Note: the PDK is modified. The flow below ran on IHP SG13G2 with a modified .lib file, in which the cells' delays, pin capacitances and power were randomly rescaled. The results are therefore not those of the original IHP SG13G2. The other PDK files (.lef, .gds, wire RC) are unchanged.

### src/rtl/hypot_seq_ctrl_pkg.sv
// Shared types and default widths for the hypotenuse sequencer.
// Optional feature macro: HYPOT_ROUND_EN (round-to-nearest result).
package hypot_pkg;

  // Default operand width and the widths that follow from it.
  localparam int W_DEF  = 8;
  localparam int RW_DEF = W_DEF + 1;      // root / result width
  localparam int AW_DEF = 2 * W_DEF + 1;  // accumulator width, holds a^2 + b^2
  localparam int KW_DEF = $clog2(W_DEF + 1);  // root bit-index width

  // ROUND is only visited when HYPOT_ROUND_EN is defined.
  typedef enum logic [2:0] {
    IDLE  = 3'd0,
    SQ_A  = 3'd1,
    SQ_B  = 3'd2,
    ROOT  = 3'd3,
    ROUND = 3'd4,
    DONE  = 3'd5
  } state_t;

endpackage

### src/rtl/hypot_seq_ctrl_if.sv
// Request/response bus of the hypotenuse sequencer.
// Handshake rule: a transfer happens on a rising clk edge where valid and
// ready are both high; the sender holds its data stable until that edge.
interface hypot_seq_ctrl_if #(parameter int W = 8);

  logic         in_valid;
  logic         in_ready;
  logic [W-1:0] a;
  logic [W-1:0] b;
  logic         out_valid;
  logic         out_ready;
  logic [W:0]   result;
  logic         busy;

  // Requester / result consumer side.
  modport master (
    output in_valid, a, b, out_ready,
    input  in_ready, out_valid, result, busy
  );

  // Sequencer side.
  modport slave (
    input  in_valid, a, b, out_ready,
    output in_ready, out_valid, result, busy
  );

endinterface

### src/rtl/hypot_seq_ctrl_sq_unit.sv
// Combinational unsigned squarer built from shifted partial products.
module sq_unit #(
  parameter int RW = 9
) (
  input  logic [RW-1:0]   x,
  output logic [2*RW-1:0] y
);

  // Sum x << i for every set bit i of x.
  always_comb begin
    logic [2*RW-1:0] xe;
    xe = {{RW{1'b0}}, x};
    y  = '0;
    for (int i = 0; i < RW; i++) begin
      if (x[i]) y = y + (xe << i);
    end
  end

endmodule

### src/rtl/hypot_seq_ctrl.sv
// Multi-cycle floor(sqrt(a^2 + b^2)) sequencer sharing one squarer.
// Optional feature macro: HYPOT_ROUND_EN adds a ROUND state that turns the
// floor root into a round-to-nearest root.
module hypot_seq_ctrl
  import hypot_pkg::*;
#(
  parameter int W = W_DEF
) (
  input  logic               clk,
  input  logic               rst,
  hypot_seq_ctrl_if.slave    bus,
  output state_t             state_dbg
);

  localparam int RW = W + 1;
  localparam int AW = 2 * W + 1;
  localparam int KW = $clog2(W + 1);

  state_t          state;
  logic [W-1:0]    a_q;
  logic [W-1:0]    b_q;
  logic [AW-1:0]   acc;
  logic [RW-1:0]   root;
  logic [KW-1:0]   k;
  logic            in_ready_q;
  logic            out_valid_q;
  logic            busy_q;
  logic [RW-1:0]   result_q;

  logic [RW-1:0]   trial;
  logic [RW-1:0]   sq_x;
  logic [2*RW-1:0] sq_y;
  logic            trial_fits;
  logic [RW-1:0]   root_step;

  sq_unit #(.RW(RW)) u_sq (
    .x (sq_x),
    .y (sq_y)
  );

  // Candidate root for this bit, and the squarer operand chosen by state.
  always_comb begin
    trial = root | (RW'(1) << k);
    sq_x  = '0;
    case (state)
      SQ_A:    sq_x = {1'b0, a_q};
      SQ_B:    sq_x = {1'b0, b_q};
      ROOT:    sq_x = trial;
      ROUND:   sq_x = root;
      default: sq_x = '0;
    endcase
    trial_fits = (sq_y <= {{(2*RW-AW){1'b0}}, acc});
    root_step  = trial_fits ? trial : root;
  end

  // Sequencer FSM; all handshake outputs are registered here.
  always_ff @(posedge clk) begin
    if (rst) begin
      state       <= IDLE;
      a_q         <= '0;
      b_q         <= '0;
      acc         <= '0;
      root        <= '0;
      k           <= '0;
      in_ready_q  <= 1'b1;
      out_valid_q <= 1'b0;
      busy_q      <= 1'b0;
      result_q    <= '0;
    end else begin
      case (state)
        IDLE: begin
          if (bus.in_valid) begin
            a_q        <= bus.a;
            b_q        <= bus.b;
            in_ready_q <= 1'b0;
            busy_q     <= 1'b1;
            state      <= SQ_A;
          end
        end
        SQ_A: begin
          acc   <= sq_y[AW-1:0];
          state <= SQ_B;
        end
        SQ_B: begin
          acc   <= acc + sq_y[AW-1:0];
          root  <= '0;
          k     <= KW'(W);
          state <= ROOT;
        end
        ROOT: begin
          root <= root_step;
          if (k == '0) begin
`ifdef HYPOT_ROUND_EN
            state <= ROUND;
`else
            result_q    <= root_step;
            out_valid_q <= 1'b1;
            state       <= DONE;
`endif
          end else begin
            k <= k - KW'(1);
          end
        end
`ifdef HYPOT_ROUND_EN
        ROUND: begin
          // root^2 <= acc always holds here, so the remainder cannot wrap.
          if ((acc - sq_y[AW-1:0]) > {{(AW-RW){1'b0}}, root}) begin
            root     <= root + RW'(1);
            result_q <= root + RW'(1);
          end else begin
            result_q <= root;
          end
          out_valid_q <= 1'b1;
          state       <= DONE;
        end
`endif
        DONE: begin
          if (bus.out_ready) begin
            out_valid_q <= 1'b0;
            in_ready_q  <= 1'b1;
            busy_q      <= 1'b0;
            state       <= IDLE;
          end
        end
        default: state <= IDLE;
      endcase
    end
  end

  assign bus.in_ready  = in_ready_q;
  assign bus.out_valid = out_valid_q;
  assign bus.busy      = busy_q;
  assign bus.result    = result_q;
  assign state_dbg     = state;

endmodule

### src/flat_wrapper.sv
// flat-port wrapper written by rule: the top's interface ports become plain ports
module hypot_seq_ctrl_flat import hypot_pkg::*;
#(
  parameter int W = W_DEF
)
  (clk, rst, state_dbg, bus_in_valid, bus_a, bus_b, bus_out_ready, bus_in_ready, bus_out_valid, bus_result, bus_busy);
  hypot_seq_ctrl_if #(.W(W)) bus_i ();
  input  logic clk;
  input  logic rst;
  output state_t state_dbg;
  input wire logic [$bits(bus_i.in_valid)-1:0] bus_in_valid;
  input wire logic [$bits(bus_i.a)-1:0] bus_a;
  input wire logic [$bits(bus_i.b)-1:0] bus_b;
  input wire logic [$bits(bus_i.out_ready)-1:0] bus_out_ready;
  output wire logic [$bits(bus_i.in_ready)-1:0] bus_in_ready;
  output wire logic [$bits(bus_i.out_valid)-1:0] bus_out_valid;
  output wire logic [$bits(bus_i.result)-1:0] bus_result;
  output wire logic [$bits(bus_i.busy)-1:0] bus_busy;
  assign bus_i.in_valid = bus_in_valid;
  assign bus_i.a = bus_a;
  assign bus_i.b = bus_b;
  assign bus_i.out_ready = bus_out_ready;
  assign bus_in_ready = bus_i.in_ready;
  assign bus_out_valid = bus_i.out_valid;
  assign bus_result = bus_i.result;
  assign bus_busy = bus_i.busy;
  hypot_seq_ctrl #(.W(W)) u_core (.clk(clk), .rst(rst), .bus(bus_i), .state_dbg(state_dbg));
endmodule
### config.mk
export PLATFORM = ihp-sg13g2
export DESIGN_NAME = hypot_seq_ctrl_flat
export DESIGN_NICKNAME = d
export VERILOG_FILES = /design/src/rtl/hypot_seq_ctrl_pkg.sv /design/src/rtl/hypot_seq_ctrl_if.sv /design/src/rtl/hypot_seq_ctrl_sq_unit.sv /design/src/rtl/hypot_seq_ctrl.sv /design/src/flat_wrapper.sv
export SDC_FILE = /design/constraint.sdc
export NUM_CORES = 1
export LEC_CHECK = 0
export ABC_AREA = 1
export BUFFER_PORTS_ARGS = -buffer_cell sg13g2_buf_2
export CAP_MARGIN = 30
export CORE_ASPECT_RATIO = 1.5
export CORE_UTILIZATION = 70
export DETAILED_ROUTE_END_ITERATION = 10
export LIB_FILES = /design/modified/sg13g2_stdcell_typ_1p20V_25C.lib
export PLACE_DENSITY_LB_ADDON = 0.2
export SYNTH_ARGS = -nofsm -noshare
export SYNTH_HDL_FRONTEND = slang
export SYNTH_HIERARCHICAL = 1
export SYNTH_SLANG_ARGS = --single-unit
### constraint.sdc
create_clock -name clk -period 12.3 [get_ports clk]
set_input_delay 0.615 -clock clk [delete_from_list [all_inputs] [get_ports clk]]
set_output_delay 0.615 -clock clk [all_outputs]
set_load 0.01 [all_outputs]
### ihp-sg13g2_excerpts/config.mk
# Some lines of ihp-sg13g2/config.mk
# The design's config.mk overrides what is set with ?=.
export DONT_USE_CELLS += \
sg13g2_lgcp_1 \
sg13g2_sighold \
sg13g2_slgcp_1 \
sg13g2_dfrbp_2
export IO_PLACER_V ?= Metal2
export IO_PLACER_H ?= Metal3
export MIN_ROUTING_LAYER    ?= Metal2
export MAX_ROUTING_LAYER    ?= Metal5
### ihp-sg13g2_excerpts/tech.lef
# Some lines of ihp-sg13g2/lef/sg13g2_tech.lef
LAYER Metal2
  TYPE ROUTING ;
  DIRECTION VERTICAL ;
  PITCH 0.48 ;
  WIDTH 0.20 ;
END Metal2
LAYER Metal3
  TYPE ROUTING ;
  DIRECTION HORIZONTAL ;
  PITCH 0.42 ;
  WIDTH 0.20 ;
END Metal3
LAYER Metal4
  TYPE ROUTING ;
  DIRECTION VERTICAL ;
  PITCH 0.48 ;
  WIDTH 0.20 ;
END Metal4
LAYER Metal5
  TYPE ROUTING ;
  DIRECTION HORIZONTAL ;
  PITCH 0.42 ;
  WIDTH 0.20 ;
END Metal5
# Some lines of ihp-sg13g2/lef/sg13g2_stdcell.lef
SITE CoreSite
  CLASS CORE ;
  SIZE 0.48 BY 3.78 ;
END CoreSite
### ihp-sg13g2_excerpts/setRC.tcl
# Some lines of ihp-sg13g2/setRC.tcl
# kohm/um and pF/um, for estimates until the routed wires are extracted.
set_layer_rc -layer Metal2 -resistance 2.53519E-03 -capacitance 1.69121E-04
set_layer_rc -layer Metal3 -resistance 1.54329E-03 -capacitance 1.82832E-04
set_layer_rc -layer Metal4 -resistance 6.31424E-04 -capacitance 1.66454E-04
set_layer_rc -layer Metal5 -resistance 6.84051E-04 -capacitance 8.57431E-05
set_wire_rc -signal -resistance 2.07259E-03 -capacitance 1.73072E-04
set_wire_rc -clock -resistance 2.48603E-03 -capacitance 1.44812E-04
### ihp-sg13g2_excerpts/modified/cells.lib
/* modified .lib (not the original values) */
/* An excerpt, not the whole library; the values are the modified ones that the flow read. Cells:
   for some kinds of gate, the type with the most total area after synthesis (run 1). Some cells of
   the worst setup path after synthesis (run 1) are included. Some of that path's arcs have their
   delay table, with only the index points near the path's slews and loads. The other tables are
   samples, cut to their first index points. Other cells, attributes and tables are omitted. */
/* /design/modified/sg13g2_stdcell_typ_1p20V_25C.lib (modified) */
library (sg13g2_stdcell_typ_1p20V_25C) {
  delay_model : table_lookup;
  capacitive_load_unit (1,pf);
  leakage_power_unit : "1pW";
  time_unit : "1ns";
  voltage_unit : "1V";
  input_threshold_pct_fall : 50;
  input_threshold_pct_rise : 50;
  nom_voltage : 1.2;
  output_threshold_pct_fall : 50;
  output_threshold_pct_rise : 50;
  slew_lower_threshold_pct_fall : 20;
  slew_lower_threshold_pct_rise : 20;
  slew_upper_threshold_pct_fall : 80;
  slew_upper_threshold_pct_rise : 80;
  power_lut_template (POWER_7x7ds1) {
    variable_1 : input_transition_time;
    variable_2 : total_output_net_capacitance;
  }
  lu_table_template (TIMING_DELAY_7x7ds1) {
    variable_1 : input_net_transition;
    variable_2 : total_output_net_capacitance;
  }
  power_lut_template (passive_POWER_7x1ds1) {
    variable_1 : input_transition_time;
  }
  cell (sg13g2_a21oi_1) {
    area : 9.072;
    cell_leakage_power : 169.426;
    pin (Y) {
      direction : "output";
      function : "!((A1*A2)+B1)";
      max_capacitance : 0.3;
      timing () {
        related_pin : "A1";
        timing_sense : negative_unate;
        timing_type : combinational;
        cell_rise (TIMING_DELAY_7x7ds1) {
          index_1 ("0.0186, 0.0966");
          index_2 ("0.001, 0.0234");
          values ( \
            "0.0544158, 0.207295", \
            "0.0842714, 0.244948" \
          );
        }
      }
    }
    pin (A1) {
      direction : "input";
      capacitance : 0.00280295;
    }
    pin (A2) {
      direction : "input";
      capacitance : 0.00283603;
    }
    pin (B1) {
      direction : "input";
      capacitance : 0.00267681;
    }
  }
  cell (sg13g2_and2_1) {
    area : 9.072;
    pin (X) {
      direction : "output";
      function : "(A*B)";
      max_capacitance : 0.3;
      timing () {
        related_pin : "A";
        timing_sense : positive_unate;
        timing_type : combinational;
        cell_rise (TIMING_DELAY_7x7ds1) {
          index_1 ("0.0186, 0.0966");
          index_2 ("0.001, 0.0234");
          values ( \
            "0.0974573, 0.198571", \
            "0.144776, 0.24732" \
          );
        }
      }
    }
    pin (A) {
      direction : "input";
      capacitance : 0.00289852;
    }
    pin (B) {
      direction : "input";
      capacitance : 0.00289118;
    }
  }
  cell (sg13g2_and3_1) {
    area : 12.7008;
    cell_leakage_power : 239.059;
    pin (X) {
      direction : "output";
      function : "(A*B*C)";
      max_capacitance : 0.3;
    }
    pin (A) {
      direction : "input";
      capacitance : 0.00289072;
    }
    pin (B) {
      direction : "input";
      capacitance : 0.00286643;
    }
    pin (C) {
      direction : "input";
      capacitance : 0.00287563;
    }
  }
  cell (sg13g2_buf_1) {
    area : 7.2576;
    pin (X) {
      direction : "output";
      function : "A";
      max_capacitance : 0.3;
      timing () {
        related_pin : "A";
        timing_sense : positive_unate;
        timing_type : combinational;
        cell_fall (TIMING_DELAY_7x7ds1) {
          index_1 ("0.0186, 0.0966");
          index_2 ("0.0234, 0.039");
          values ( \
            "0.107891, 0.142774", \
            "0.142136, 0.177085" \
          );
        }
      }
    }
    pin (A) {
      direction : "input";
      capacitance : 0.00237656;
    }
  }
  cell (sg13g2_buf_2) {
    area : 9.072;
    cell_leakage_power : 317.704;
    pin (X) {
      direction : "output";
      function : "A";
      max_capacitance : 0.6;
    }
    pin (A) {
      direction : "input";
      capacitance : 0.00275022;
    }
  }
  cell (sg13g2_dfrbpq_1) {
    area : 48.9888;
    cell_leakage_power : 1296.71;
    pin (Q) {
      direction : "output";
      function : "IQ";
      max_capacitance : 0.3;
      timing () {
        related_pin : "CLK";
        timing_sense : non_unate;
        timing_type : rising_edge;
        cell_rise (TIMING_DELAY_7x7ds1) {
          index_1 ("0.0186, 0.0966");
          index_2 ("0.001, 0.0234");
          values ( \
            "0.156312, 0.221556", \
            "0.193883, 0.259702" \
          );
        }
      }
    }
    pin (CLK) {
      direction : "input";
      capacitance : 0.0025758;
      internal_power () {
        rise_power (passive_POWER_7x1ds1) {
          index_1 ("0.0186, 0.0966, 0.174");
          values ( \
            "0.0135876, 0.0131124, 0.0131449" \
          );
        }
      }
    }
    pin (D) {
      direction : "input";
      capacitance : 0.00132025;
    }
    pin (RESET_B) {
      direction : "input";
      capacitance : 0.00473059;
    }
    ff (IQ,IQN) {
      clear : "RESET_B'";
      clocked_on : "CLK";
      next_state : "D";
    }
  }
  cell (sg13g2_inv_1) {
    area : 5.4432;
    cell_leakage_power : 108.996;
    pin (Y) {
      direction : "output";
      function : "!(A)";
      max_capacitance : 0.3;
      timing () {
        related_pin : "A";
        timing_sense : negative_unate;
        timing_type : combinational;
        cell_fall (TIMING_DELAY_7x7ds1) {
          index_1 ("0.0186, 0.0966, 0.174, 0.3294, 0.6408");
          index_2 ("0.001, 0.0234, 0.039");
          values ( \
            "0.0178954, 0.0649334, 0.0959472", \
            "0.0357158, 0.106065, 0.139934", \
            "0.0453661, 0.136706, 0.176555", \
            "0.0575713, 0.182556, 0.233962", \
            "0.0743097, 0.250283, 0.319936" \
          );
        }
      }
    }
    pin (A) {
      direction : "input";
      capacitance : 0.00260938;
    }
  }
  cell (sg13g2_nand2_1) {
    area : 7.2576;
    cell_leakage_power : 162.491;
    pin (Y) {
      direction : "output";
      function : "!(A*B)";
      max_capacitance : 0.3;
      internal_power () {
        related_pin : "B";
        rise_power (POWER_7x7ds1) {
          index_1 ("0.0186, 0.0966");
          index_2 ("0.001, 0.0234");
          values ( \
            "0.00216751, 0.00233145", \
            "0.001998, 0.00218019" \
          );
        }
      }
    }
    pin (A) {
      direction : "input";
      capacitance : 0.00242418;
    }
    pin (B) {
      direction : "input";
      capacitance : 0.00250162;
    }
  }
  cell (sg13g2_nand3_1) {
    area : 9.072;
    pin (Y) {
      direction : "output";
      function : "!(A*B*C)";
      max_capacitance : 0.3;
      timing () {
        related_pin : "A";
        timing_sense : negative_unate;
        timing_type : combinational;
        cell_fall (TIMING_DELAY_7x7ds1) {
          index_1 ("0.0186, 0.0966");
          index_2 ("0.001, 0.0234, 0.039, 0.0648");
          values ( \
            "0.0465654, 0.191058, 0.289704, 0.452528", \
            "0.0735858, 0.230106, 0.329314, 0.492526" \
          );
        }
      }
    }
    pin (A) {
      direction : "input";
      capacitance : 0.00241901;
    }
    pin (B) {
      direction : "input";
      capacitance : 0.00252797;
    }
    pin (C) {
      direction : "input";
      capacitance : 0.0025025;
    }
  }
  cell (sg13g2_nor2_1) {
    area : 7.2576;
    cell_leakage_power : 147.604;
    pin (Y) {
      direction : "output";
      function : "!(A+B)";
      max_capacitance : 0.3;
      timing () {
        related_pin : "B";
        timing_sense : negative_unate;
        timing_type : combinational;
        cell_fall (TIMING_DELAY_7x7ds1) {
          index_1 ("0.0966, 0.174, 0.3294");
          index_2 ("0.0234, 0.039, 0.0648");
          values ( \
            "0.109001, 0.143044, 0.195983", \
            "0.140283, 0.180351, 0.23815", \
            "0.187059, 0.238698, 0.308975" \
          );
        }
      }
      internal_power () {
        related_pin : "B";
        rise_power (POWER_7x7ds1) {
          index_1 ("0.0186, 0.0966");
          index_2 ("0.001, 0.0234, 0.039");
          values ( \
            "0.00255497, 0.00303285, 0.00303571", \
            "0.00245955, 0.00274313, 0.00278376" \
          );
        }
      }
    }
    pin (A) {
      direction : "input";
      capacitance : 0.003588;
    }
    pin (B) {
      direction : "input";
      capacitance : 0.00344449;
    }
  }
  cell (sg13g2_o21ai_1) {
    area : 9.072;
    cell_leakage_power : 160.833;
    pin (Y) {
      direction : "output";
      function : "!((A1+A2)*B1)";
      max_capacitance : 0.3;
      timing () {
        related_pin : "A2";
        timing_sense : negative_unate;
        timing_type : combinational;
        cell_rise (TIMING_DELAY_7x7ds1) {
          index_1 ("0.0186, 0.0966");
          index_2 ("0.001, 0.0234");
          values ( \
            "0.0713502, 0.263964", \
            "0.107235, 0.30743" \
          );
        }
      }
    }
    pin (A1) {
      direction : "input";
      capacitance : 0.00337155;
    }
    pin (A2) {
      direction : "input";
      capacitance : 0.0033406;
    }
    pin (B1) {
      direction : "input";
      capacitance : 0.00320963;
    }
  }
  cell (sg13g2_or2_1) {
    area : 9.072;
    cell_leakage_power : 211.407;
    pin (X) {
      direction : "output";
      function : "(A+B)";
      max_capacitance : 0.3;
      timing () {
        related_pin : "A";
        timing_sense : positive_unate;
        timing_type : combinational;
        cell_rise (TIMING_DELAY_7x7ds1) {
          index_1 ("0.0186, 0.0966, 0.174");
          index_2 ("0.001, 0.0234, 0.039");
          values ( \
            "0.0586214, 0.127235, 0.172405", \
            "0.0972716, 0.166429, 0.211655", \
            "0.122197, 0.192259, 0.237441" \
          );
        }
      }
    }
    pin (A) {
      direction : "input";
      capacitance : 0.00234531;
    }
    pin (B) {
      direction : "input";
      capacitance : 0.00218226;
    }
  }
  cell (sg13g2_tiehi) {
    area : 7.2576;
    cell_leakage_power : 140.52;
    pin (L_HI) {
      direction : "output";
      function : "1";
    }
  }
  cell (sg13g2_xnor2_1) {
    area : 14.5152;
    cell_leakage_power : 440.173;
    pin (Y) {
      direction : "output";
      function : "!(A^B)";
      max_capacitance : 0.3;
      timing () {
        related_pin : "B";
        timing_sense : non_unate;
        timing_type : combinational;
        cell_rise (TIMING_DELAY_7x7ds1) {
          index_1 ("0.174, 0.3294");
          index_2 ("0.001, 0.0234");
          values ( \
            "0.146304, 0.39328", \
            "0.184017, 0.487482" \
          );
        }
      }
    }
    pin (A) {
      direction : "input";
      capacitance : 0.004385;
    }
    pin (B) {
      direction : "input";
      capacitance : 0.00396888;
    }
  }
}
# results with the modified .lib
### Word-level counts from Yosys, hierarchy flattened

Index checks and enable logic that the tools add are counted.

| cells by class | value |
|---|---|
| $add $sub $neg | 10 |
| magnitude comparators | 1 |
| equal/unequal tests | 9 |
| shifts and indexed selects | 1 |
| multiplexer cells | 27 |
| bitwise gates (word level) | 1 |
| reductions and logical operators | 12 |

Operators with widths:

| operator | count |
|---|---|
| 18-bit two-way mux | 8 |
| 9-bit case mux with 4 select lines | 1 |
| 17-bit case mux with 2 select lines | 1 |
| 18-bit by 10-bit adder with 18-bit output | 1 |
| 18-bit by 11-bit adder with 18-bit output | 1 |
| 18-bit by 12-bit adder with 18-bit output | 1 |
| 18-bit by 13-bit adder with 18-bit output | 1 |
| 18-bit by 14-bit adder with 18-bit output | 1 |
| 18-bit by 15-bit adder with 18-bit output | 1 |
| 18-bit by 16-bit adder with 18-bit output | 1 |
| 18-bit by 17-bit adder with 18-bit output | 1 |
| 18-bit by 17-bit <= comparator with 1-bit output | 1 |
| 9-bit two-way mux | 2 |
| 9-bit case mux with 2 select lines | 1 |
| 17-bit adder | 1 |
| 3-bit case mux with 5 select lines | 1 |
| 3-bit two-way mux | 3 |
| 9-bit bitwise OR | 1 |
| 3-bit AND reduction | 3 |
| 1-bit by 4-bit left shift with 9-bit output, first input constant | 1 |
| 4-bit case mux with 2 select lines | 1 |
| 2-bit nonzero test | 4 |
| 3-bit by 2-bit == test with 1-bit output, second input constant | 2 |
| 3-bit == test, second input constant | 2 |
| other kinds (10) | 20 |

| word-level totals | value |
|---|---|
| register bits after elaboration | 61 |
| input bits | 20 |
| output and inout port bits | 15 |
| word-level logic and storage cells | 71 |

### Logic depth before layout (Yosys ltp)

Gate-level depths: netlist (run 1).

| logic depth | value |
|---|---|
| depth in word-level cells | 23 |
| gate-level depth with buffers | 89 |
| mapped depth without buffers | 86 |

### Cells and area by module

Netlist (run 1), hierarchy kept.

Modules (own cells, without submodules):

| module | times used | cells an instance | area an instance (µm²) | sequential area each (µm²) |
|---|---|---|---|---|
| sq_unit | 1 | 859 | 7355.6 | 0.0 |
| hypot_seq_ctrl | 1 | 545 | 6968.2 | 2988.3 |

### Worst setup path before layout (run 1)

Ideal clock, no wire load.

| timing path | value |
|---|---|
| kind | flip-flop to flip-flop |
| start | register u_core.state[2], in the netlist u_core/state_dbg[2] |
| end | register u_core.result_q[8], in the netlist u_core/bus.result[8] |
| library setup time | 0.126 ns |
| data arrival time | 5.866 ns |
| required time | 12.174 ns |
| path slack | 6.307 ns |
| stages on the path, launching flop included | 71 |
| buffers on the path | 6 |
| clock period less this slack | 5.993 ns |
| cells stage by stage | dfrbpq_1 inv_1 nand2_1 buf_1 nor2_1 buf_1 a22oi_1 nand3_1 buf_16 nand3_1 nand3_1 nand3_1 nand2_1 nor2b_1 nor2b_1 nor2_1 nor2_1 nor2b_1 [... 35 more ...] nor2_1 nand3_1 a21oi_1 nor2_2 nand3_1 nand2_1 o21ai_1 xnor2_1 inv_1 nor2_1 and2_1 nand4_1 nand2_1 buf_2 inv_1 o21ai_1 inv_1 a21oi_1 |

| between the ends | value |
|---|---|
| word-level cells in the longest chain between the ends | 21 |
| elaborated cells on any way between the ends | 25 |
| those cells by class | add/sub: 8; order compare: 1; eq/ne: 4; mux: 11; reduce/logical: 1 |

RTL lines:

| element | RTL line | source |
|---|---|---|
| from (decl) | hypot_seq_ctrl.sv:19 | `state_t state;` |
| from (signal assigned) | hypot_seq_ctrl.sv:59 | `state <= IDLE;` |
| from (signal assigned) | hypot_seq_ctrl.sv:77 | `state <= SQ_A;` |
| from (signal assigned) | hypot_seq_ctrl.sv:82 | `state <= SQ_B;` |
| 3-bit == test, or another cell as far along | hypot_seq_ctrl.sv:45 | `case (state)` |
| 9-bit case mux with 4 select lines (*) | hypot_seq_ctrl.sv:45 |  |
| named net u_core.sq_x[0] | hypot_seq_ctrl.sv:31 | `logic [RW-1:0] sq_x;` |
| 9-bit two-way mux | hypot_seq_ctrl_sq_unit.sv:15 | `if (x[i]) y = y + (xe << i);` |
| 18-bit by 10-bit adder with 18-bit output | hypot_seq_ctrl_sq_unit.sv:15 |  |
| 18-bit two-way mux | hypot_seq_ctrl_sq_unit.sv:15 |  |
| 18-bit by 11-bit adder with 18-bit output | hypot_seq_ctrl_sq_unit.sv:15 |  |
| 18-bit two-way mux | hypot_seq_ctrl_sq_unit.sv:15 |  |
| [... 7 more ...] | n/a |  |
| 18-bit two-way mux | hypot_seq_ctrl_sq_unit.sv:15 |  |
| 18-bit by 16-bit adder with 18-bit output | hypot_seq_ctrl_sq_unit.sv:15 |  |
| 18-bit two-way mux | hypot_seq_ctrl_sq_unit.sv:15 |  |
| 18-bit by 17-bit adder with 18-bit output | hypot_seq_ctrl_sq_unit.sv:15 |  |
| 18-bit two-way mux (*) | hypot_seq_ctrl_sq_unit.sv:15 |  |
| named net u_core.sq_y[14] | hypot_seq_ctrl.sv:32 | `logic [2*RW-1:0] sq_y;` |
| 18-bit by 17-bit <= comparator with 1-bit output (*) | hypot_seq_ctrl.sv:52 | `trial_fits = (sq_y <= {{(2*RW-AW){1'b0}}, acc});` |
| 9-bit two-way mux (*) | hypot_seq_ctrl.sv:53 | `root_step = trial_fits ? trial : root;` |
| to (signal assigned) | hypot_seq_ctrl.sv:96 | `result_q <= root_step;` |
| to (decl) | hypot_seq_ctrl.sv:28 | `logic [RW-1:0] result_q;` |

The timed path passes the listed nets; every way through them passes the cells marked *.
A chain may end at the register's enable or synchronous reset.

### Final worst setup path (run 1)

| timing path | value |
|---|---|
| start | register u_core.state[2], in the netlist u_core/state_dbg[2] |
| end | register u_core.result_q[3], in the netlist u_core/bus.result[3] |

The elaborated chain is that of the path after synthesis.

### Cells and area after synthesis (run 1), for the excerpt's cell types

Cells by type:

| cell | count | area (µm²) |
|---|---|---|
| dfrbpq_1 | 61 | 2988.3 |
| nand2_1 | 340 | 2467.6 |
| nand3_1 | 162 | 1469.7 |
| nor2_1 | 134 | 972.5 |
| inv_1 | 173 | 941.7 |
| a21oi_1 | 92 | 834.6 |
| o21ai_1 | 55 | 499.0 |
| xnor2_1 | 16 | 232.2 |
| buf_2 | 21 | 190.5 |
| buf_1 | 26 | 188.7 |
| and3_1 | 2 | 25.4 |
| and2_1 | 1 | 9.1 |
| or2_1 | 1 | 9.1 |
| tiehi | 1 | 7.3 |
| other types (22) | 319 | 3488.2 |
| all cells | 1404 | 14323.8 |

### Slew, load and delay along the worst setup path after synthesis (run 1)

Ideal clock, no wire load.

| start of the path | value |
|---|---|
| kind | flip-flop to flip-flop |
| clock arrival at the launching flip-flop | 0.0000 ns |

Arcs:

| cell | arc | edge in and out | input slew (ns) | output load (pF) | arc delay (ns) | output arrival (ns) |
|---|---|---|---|---|---|---|
| dfrbpq_1 | CLK to Q | rise to rise | 0.0000 | 0.0214 | 0.2066 | 0.2066 |
| inv_1 | A to Y | rise to fall | 0.0954 | 0.0106 | 0.0653 | 0.2720 |
| nand2_1 | A to Y | fall to rise | 0.0469 | 0.0059 | 0.0490 | 0.3209 |
| buf_1 | A to X | rise to rise | 0.0516 | 0.0294 | 0.1465 | 0.4675 |
| nor2_1 | B to Y | rise to fall | 0.1282 | 0.0255 | 0.1268 | 0.5942 |
| buf_1 | A to X | fall to fall | 0.0942 | 0.0258 | 0.1466 | 0.7408 |
| a22oi_1 | A1 to Y | fall to rise | 0.0876 | 0.0024 | 0.1016 | 0.8424 |
| nand3_1 | A to Y | rise to fall | 0.0745 | 0.0292 | 0.2558 | 1.0982 |
| buf_16 | A to X | fall to fall | 0.2734 | 0.0320 | 0.1536 | 1.2518 |
| nand3_1 | A to Y | fall to rise | 0.0332 | 0.0079 | 0.0539 | 1.3057 |
| nand3_1 | B to Y | rise to fall | 0.0916 | 0.0140 | 0.1705 | 1.4762 |
| nand3_1 | A to Y | fall to rise | 0.1497 | 0.0051 | 0.0798 | 1.5560 |
| [... 47 more ...] | n/a | n/a | n/a | n/a | n/a | n/a |
| o21ai_1 | A2 to Y | fall to rise | 0.0463 | 0.0122 | 0.1814 | 4.7470 |
| xnor2_1 | B to Y | rise to rise | 0.1908 | 0.0159 | 0.3186 | 5.0656 |
| inv_1 | A to Y | rise to fall | 0.2816 | 0.0058 | 0.0782 | 5.1438 |
| nor2_1 | B to Y | fall to rise | 0.0594 | 0.0055 | 0.0686 | 5.2123 |
| and2_1 | A to X | rise to rise | 0.0644 | 0.0026 | 0.1326 | 5.3449 |
| nand4_1 | D to Y | rise to fall | 0.0389 | 0.0024 | 0.1069 | 5.4519 |
| nand2_1 | B to Y | fall to rise | 0.0819 | 0.0028 | 0.0568 | 5.5087 |
| buf_2 | A to X | rise to rise | 0.0400 | 0.0233 | 0.1007 | 5.6094 |
| inv_1 | A to Y | rise to fall | 0.0590 | 0.0063 | 0.0411 | 5.6505 |
| o21ai_1 | A2 to Y | fall to rise | 0.0299 | 0.0051 | 0.1121 | 5.7626 |
| inv_1 | A to Y | rise to fall | 0.1092 | 0.0028 | 0.0433 | 5.8060 |
| a21oi_1 | A1 to Y | fall to rise | 0.0290 | 0.0013 | 0.0605 | 5.8665 |

| end of the path | value |
|---|---|
| data arrival time | 5.8665 ns |
| required time | 12.1738 ns |
| path slack | 6.3073 ns |

# results with the modified .lib
==> flow_summary.json, run 1 <==
{
  "status": "complete, but fails checks",
  "failed_checks": "fanout limit",
  "vias": 9394,
  "die_x_um": 152,
  "period_share_pct": 63.5,
  "required_ps": 12450,
  "drt_wl_total_mm": 31.0,
  "drv_fanout": 1,
  "cts_hold_buf": 0,
  "internal-power_mw": 0.652,
  "critical_path.slowest_cell": "xnor2_1",
  "cts-root-buf": "buf_8",
  "post_drt_via_cell_ratio": 6.16,
  "endpoint_kind": "register",
  "drive_gt1_share_pct": 14.3,
  "hold_class": "register to register",
  "cts_sinks": 61,
  "p_per_area_mw_per_mm2": 61.7,
  "hold_viol_final": 0,
  "gp_congestion": 0.515,
  "cts_tree": "done",
  "n_antenna_cell": 0,
  "antenna_found_initial": 0,
  "rsz0062_at_grt": "no",
  "clk_pin_slew_worst_paths_ps": 30,
  "yosys_warnings": 5,
  "drt_iter0_markers": 917,
  "p_leak_nw": 720,
  "io_pins": 35,
  "wl_per_cell_um": 20.3,
  "synthDistinctLibCells": 36,
  "nWellTaps": 0,
  "power_mw": 0.971,
  "setup-violations-final": 0,
  "grt_usage_pct": 13.2,
  "fin_setup_tns_ps": 0,
  "synth_common_cells": "340 x nand2_1, 173 x inv_1, 162 x nand3_1",
  "die_h_um": 210,
  "clkPwrFrac_pct": 23.0,
  "use_metal2_pct": 37.9,
  "grt_pass1_vias": 8641,
  "max_slew.worst_pin.slew_ps": 692,
  "firstDrtPassIters": 5,
  "relSlewSlack_pct": 72.4,
  "globalRouteOverflowTotal": 0,
  "grt_pass1_wl_mm": 50.8,
  "fin_skew_ps": 13.1,
  "critPathTopFamily": "simple AND/OR/NAND/NOR gates",
  "syn-instance-count": 1404,
  "ys_seq_elements": 61,
  "crit_fanout": 8,
  "die_area_mm2": 0.0319,
  "cts_max_level": 4,
  "p_switching_mw": 0.318,
  "port_buffers": 34,
  "avgSynthCellArea_um2": 10.2,
  "fillers": 931,
  "area_growth_syn_to_layout_pct": 9.74,
  "metal3_usage_pct": 15.6,
  "grt-busiest-layer": "Metal2",
  "crit_path_start_kind": "register",
  "yosysTopAreaCell": "dfrbpq_1",
  "yosysSeqAreaShare_pct": 20.9,
  "start_util_pct": 72.5,
  "pwr-share-seq_pct": 38.8,
  "cts-resized-gates": 0,
  "place_hpwl_mm": 23.8,
  "worstPathArrival_ps": 7960,
  "core-area_mm2": 0.0198,
  "cts.path.max_buffers": 2,
  "drc": 0,
  "cp_common_cell": "nand2_1",
  "switching_share_pct": 32.8,
  "slew_viol_final": 0,
  "clk_latency_ps": 300,
  "ant_nets": 0,
  "numCtsBuffers": 17,
  "nets": 1544,
  "max-cap-violations": 0,
  "synth.most_common_cell": "nand2_1",
  "synthFlopType": "dfrbpq_1",
  "synthesis.area_mm2": 0.0143,
  "ir_drop_mv": 1.27,
  "grt_util_metal4_pct": 2.43,
  "synth_area_leaders": "dfrbpq_1 21%, nand2_1 17%, nand3_1 10%",
  "row_count": 45,
  "crit_type": "register to register",
  "pwr-share-comb_pct": 38.2,
  "path_buf_inv": 13,
  "synth_top_area_share_pct": 20.9,
  "cts_setup_buffers": 0,
  "max_freq_mhz": 128,
  "min_period_ps": 7810,
  "grt_max_degree": 17,
  "cp_slowest_stage_delay_ps": 440
}
per-stage QoR:
stage | cells | utilization, % | hold WS (ps) | area [µm²] | setup WS (ps)
2_1_floorplan | 1464 | - | 266 | 14800 | 6310
3_3_place_gp | 1505 | 75.6 | 283 | 14900 | 5140
3_5_place_dp | 1505 | 75.6 | 285 | 14900 | 4930
4_1_cts | 1525 | 79.6 | 299 | 15700 | 4610
5_1_grt | 1525 | 79.6 | 323 | 15700 | 3540
6_report | 1525 | 79.6 | 296 | 15700 | 4490
final timing paths:
| check | from | endpoint | cells after the start | slack, ps |
|---|---|---|---|---|
| hold / removal | u_core/a_q[2] | u_core/a_q[2] | 2 | 300 |
| setup reg to reg | u_core/state_dbg[2] | u_core/bus.result[3] | 68 | 4490 |
| setup / recovery | u_core/state_dbg[2] | u_core/bus.result[3] | 68 | 4490 |
| hold reg to reg | u_core/a_q[2] | u_core/a_q[2] | 2 | 300 |
kinds of logic (layout without fill, tap and decap cells):
family	after synthesis	count (layout)	synth area share, %
and+or+nand+nor	893	893	53.0
buffers and inverters	240	301	11.2
AOI/OAI and AO/OA	189	189	12.9
DFF	61	61	20.9
xor gates and xnor gates	19	19	1.93
other	2	62	0.101
layout by cell type, fill, tap and decap left out, types with 2 or more instances in the layout:
cell type and instances:
nand2_1 340, inv_1 173, nand3_1 162, nor2_1 134
nand2_2 111, a21oi_1 92, buf_1 65, dfrbpq_1 61
tiehi 61, o21ai_1 55, nor2b_1 45, buf_2 37
nor3_1 26, a22oi_1 24, nor2_2 23, nand2b_1 18
buf_16 16, xnor2_1 16, nand4_1 9, nor2b_2 9
inv_2 7, a21o_1 7, a21oi_2 7, nand3b_1 5
a221oi_1 4, nand2b_2 4, xor2_1 3, and3_1 2
nor4_1 2, inv_4 2
worst register-to-register path, delay by kind of cell (launching register included):
kind | cells | stage delay [ps]
AO/OA/AOI/OAI | 4 | 750
buffers and inverters | 13 | 1280
AND/OR/NAND/NOR | 49 | 4780
flip-flops | 1 | 200
XOR/XNOR | 2 | 620
power groups by stage:
stage	sequential, mW	combinational [mW]	clock, mW
6_report	0.376	0.371	0.223
5_1_grt	0.378	0.415	0.234
4_1_cts	0.376	0.366	0.225
3_5_place_dp	0.378	0.359	0
3_3_place_gp	0.377	0.351	0
2_1_floorplan	0.376	0.292	0
sequential cells by signal (all words and copies together), names as in the netlist:
| register | cells |
|---|---|
| u_core/bus.out_valid | 1 |
| u_core/a_q | 8 |
| u_core/bus.busy | 1 |
| u_core/acc | 17 |
| u_core/bus.result | 9 |
| u_core/b_q | 8 |
| u_core/state_dbg | 3 |
| u_core/k | 4 |
| u_core/root | 9 |
| u_core/bus.in_ready | 1 |
final cells by class:
| cell class | count | area (µm²) | area share, % |
|---|---|---|---|
| Multi-Input combinational cell | 1101 | 9710 | 61.8 |
| Sequential cell | 61 | 2990 | 19.0 |
| Inverter | 182 | 1010 | 6.45 |
| Timing Repair Buffer | 99 | 780 | 4.96 |
| Clock buffer | 20 | 777 | 4.94 |
| Tie cell | 62 | 450 | 2.86 |
layer usage:
metal / routed length, µm / part of all wire [%]
Metal4: 4240 / 14
Metal3: 10400 / 33
Metal2: 16400 / 53
Metal5: 24 / 0.077
(Power assumes the default switching activity.)
==> run 2, diff against run 1 <==
--- a/config.mk
+++ b/config.mk
@@ -5,11 +5,11 @@
 export SDC_FILE = /design/constraint.sdc
 export NUM_CORES = 1
 export LEC_CHECK = 0
-export ABC_AREA = 1
+export ABC_AREA = 0
 export BUFFER_PORTS_ARGS = -buffer_cell sg13g2_buf_2
 export CAP_MARGIN = 30
 export CORE_ASPECT_RATIO = 1.5
-export CORE_UTILIZATION = 70
+export CORE_UTILIZATION = 60
 export DETAILED_ROUTE_END_ITERATION = 10
 export LIB_FILES = /design/modified/sg13g2_stdcell_typ_1p20V_25C.lib
 export PLACE_DENSITY_LB_ADDON = 0.2
==> constraint.sdc (replaced) <==
create_clock -name clk -period 6.6 [get_ports clk]
set_input_delay 0.33 -clock clk [delete_from_list [all_inputs] [get_ports clk]]
set_output_delay 0.33 -clock clk [all_outputs]
set_load 0.01 [all_outputs]
# results with the modified .lib
==> run 2 against run 1 <==
The run ends with setup timing unresolved; synthesized area up 30%; design area up 55%; routed wire length rose by 74%; combinational power down 19%; power up 43%; utilization increased by 0.61 points; clock power increased by 96%; first-iteration DRC count increased by 82%; hold slack worse by 68 ps; count of clock-buffer cells in the layout rose by 9; final cell count rose by 51%; critical path type unchanged; largest cell class unchanged; largest power group unchanged.
==> flow_summary.json, run 2 <==
{
  "status": "complete, but fails checks",
  "failed_checks": "setup timing",
  "cts_sinks": 61,
  "post_drt_via_cell_ratio": 6.62,
  "firstDrtPassIters": 5,
  "synth_area_leaders": "dfrbpq_1 16%, nand2_1 9.0%, o21ai_1 7.4%",
  "synth_top_area_share_pct": 16.0,
  "antenna_found_initial": 0,
  "ant_nets": 0,
  "placed_area_mm2": 0.0228,
  "whs_ps": 229,
  "synthFlopType": "dfrbpq_1",
  "cts_tree": "done",
  "period_share_pct": 117,
  "die_area_mm2": 0.0449,
  "die_x_um": 179,
  "largest_register_ffs": 17,
  "hold_viol_final": 0,
  "drt_iter0_markers": 1670,
  "drt_wl_total_mm": 53.9,
  "clk_latency_ps": 290,
  "vias": 15200,
  "cts_max_level": 4,
  "yosys_warnings": 5,
  "final_cell_area_mm2": 0.0244,
  "hold_class": "primary input to register",
  "start_util_pct": 61.4,
  "required_ps": 6740,
  "ys_seq_elements": 61,
  "wl_per_cell_um": 23.5,
  "avgSynthCellArea_um2": 11.1,
  "yosysTopAreaCell": "dfrbpq_1",
  "drv_fanout": 0,
  "crit_type": "register to register",
  "fin_skew_ps": 6.62,
  "area_growth_syn_to_layout_pct": 30.5,
  "globalRouteOverflowTotal": 0,
  "p_per_area_mw_per_mm2": 56.9,
  "grt_pass1_vias": 13500,
  "layout_commonest_cell": "buf_1",
  "syn-instance-count": 1680,
  "setup-violations-final": 15,
  "p_leak_nw": 1100,
  "core-area_mm2": 0.0304,
  "io_pins": 35,
  "port_buffers": 34,
  "critical_path.slowest_cell": "and4_1",
  "nWellTaps": 0,
  "relSlewSlack_pct": 83.7,
  "die_h_um": 251,
  "numCtsBuffers": 25,
  "cts.path.max_buffers": 3,
  "endpoint_kind": "register",
  "drc": 0,
  "grt_usage_pct": 15.7,
  "cp_common_cell": "buf_1",
  "regMostFlops": "u_core/acc",
  "crit_fanout": 7,
  "row_count": 56,
  "synth.most_common_cell": "nand2_1",
  "min_period_ps": 7710,
  "max_freq_mhz": 130,
  "yosysSeqAreaShare_pct": 16.0,
  "crit_path_start_kind": "register",
  "nets": 2315,
  "place_hpwl_mm": 41.7,
  "max-cap-violations": 0,
  "rsz0062_at_grt": "yes",
  "ir_drop_mv": 1.19,
  "cts_hold_buf": 0,
  "grt_max_degree": 9,
  "max_slew.worst_pin.slew_ps": 409,
  "final_cell_mix": "558 x buf_1, 225 x nand2_1, 152 x o21ai_1",
  "clk_pin_slew_worst_paths_ps": 30,
  "gp_congestion": 0.528,
  "synth_common_cells": "231 x nand2_1, 152 x nor2_1, 152 x o21ai_1",
  "slew_viol_final": 0,
  "cts-root-buf": "buf_8",
  "synthDistinctLibCells": 35,
  "grt_pass1_wl_mm": 84.5,
  "worstPathArrival_ps": 7860,
  "worst_slack_ps": -1110,
  "n_antenna_cell": 0,
  "cp_slowest_stage_delay_ps": 280,
  "drive_gt1_share_pct": 9.88,
  "synthesis.area_mm2": 0.0187
}
[run 2: cell types whose count changed in the layout (fill, tap and decap cells not counted), moves of 45 or more]
cell and delta:
nand2_1 -115, a221oi_1 +46, nand2_2 -105, buf_2 +92
nand3_1 -88, inv_1 -134, o21ai_1 +97, a21oi_1 +45
xnor2_1 +53, buf_1 +493
[run 2: per-layer routing]
metal | wire, µm | share of wire (%) | GRT usage, % | vias to the layer above
Metal3 | 18400 | 34 | 18.6 | 1271
Metal5 | 77 | 0.14 | 0 | -
Metal1 | - | - | - | 7162
Metal4 | 9250 | 17 | 3.87 | 13
Metal2 | 26100 | 48 | 43.4 | 6760
[run 2: layout make-up]
| type | count | area, µm² |
|---|---|---|
| Fill cell | 1344 | 6030 |
| Tie cell | 62 | 450 |
| Timing Repair Buffer | 709 | 5740 |
| Multi-Input combinational cell | 1395 | 14100 |
| Inverter | 41 | 227 |
| Clock buffer | 29 | 798 |
| Sequential cell | 61 | 3000 |
[run 2: through the flow]
| step | power (mW) | utilization [%] | instances | setup WS (ps) | TNS (ps) |
|---|---|---|---|---|---|
| 4_1_cts | 1.37 | 79.6 | 2280 | -642 | -7930 |
| 3_3_place_gp | 0.922 | 75.1 | 2189 | -760 | -9220 |
| 5_1_grt | 1.43 | 80.2 | 2297 | -1610 | -21410 |
| 3_5_place_dp | 0.931 | 75.1 | 2189 | -1030 | -12360 |
| 2_1_floorplan | 0.835 | - | 1740 | -438 | -3730 |
| 6_report | 1.38 | 80.2 | 2297 | -1110 | -14120 |
[run 2: what timing repair did]
action,in CTS,in global routing
resized for setup,28,10
setup buffers,62,17
pin swaps,43,17
endpoints found under the setup margin,15,17
[run 2: final timing paths]
path	startpoint	end	slack [ps]	depth (start not counted)
min	bus_b[4]	u_core/b_q[4]	230	3
min reg2reg	u_core/bus.out_valid	u_core/bus.out_valid	300	2
max reg2reg	u_core/k[3]	u_core/root[3]	-1110	61
max	u_core/k[3]	u_core/root[3]	-1110	61
[run 2: logic make-up after synthesis]
kind of cell	after synthesis	synth area share [%]
buffers and inverters	222	9.01
AO/OA/AOI/OAI	463	25.6
multiplexers	38	4.12
other	2	0.0778
XOR/XNOR	92	7.16
flip-flops	61	16.0
AND/OR/NAND/NOR	802	38.0
[run 2: report_power, final]
part / internal [mW] / switching (mW)
Clock: 0.280 / 0.156
Combinational: 0.117 / 0.182
Sequential: 0.639 / 0.00964
[run 2: critical path, delay by kind of cell (launching register included)]
family | cells | cell delay, ps
and+or+nand+nor | 20 | 2820
AOI/OAI and AO/OA | 15 | 2130
buffers and inverters | 24 | 2090
xor gates and xnor gates | 2 | 360
DFF | 1 | 180
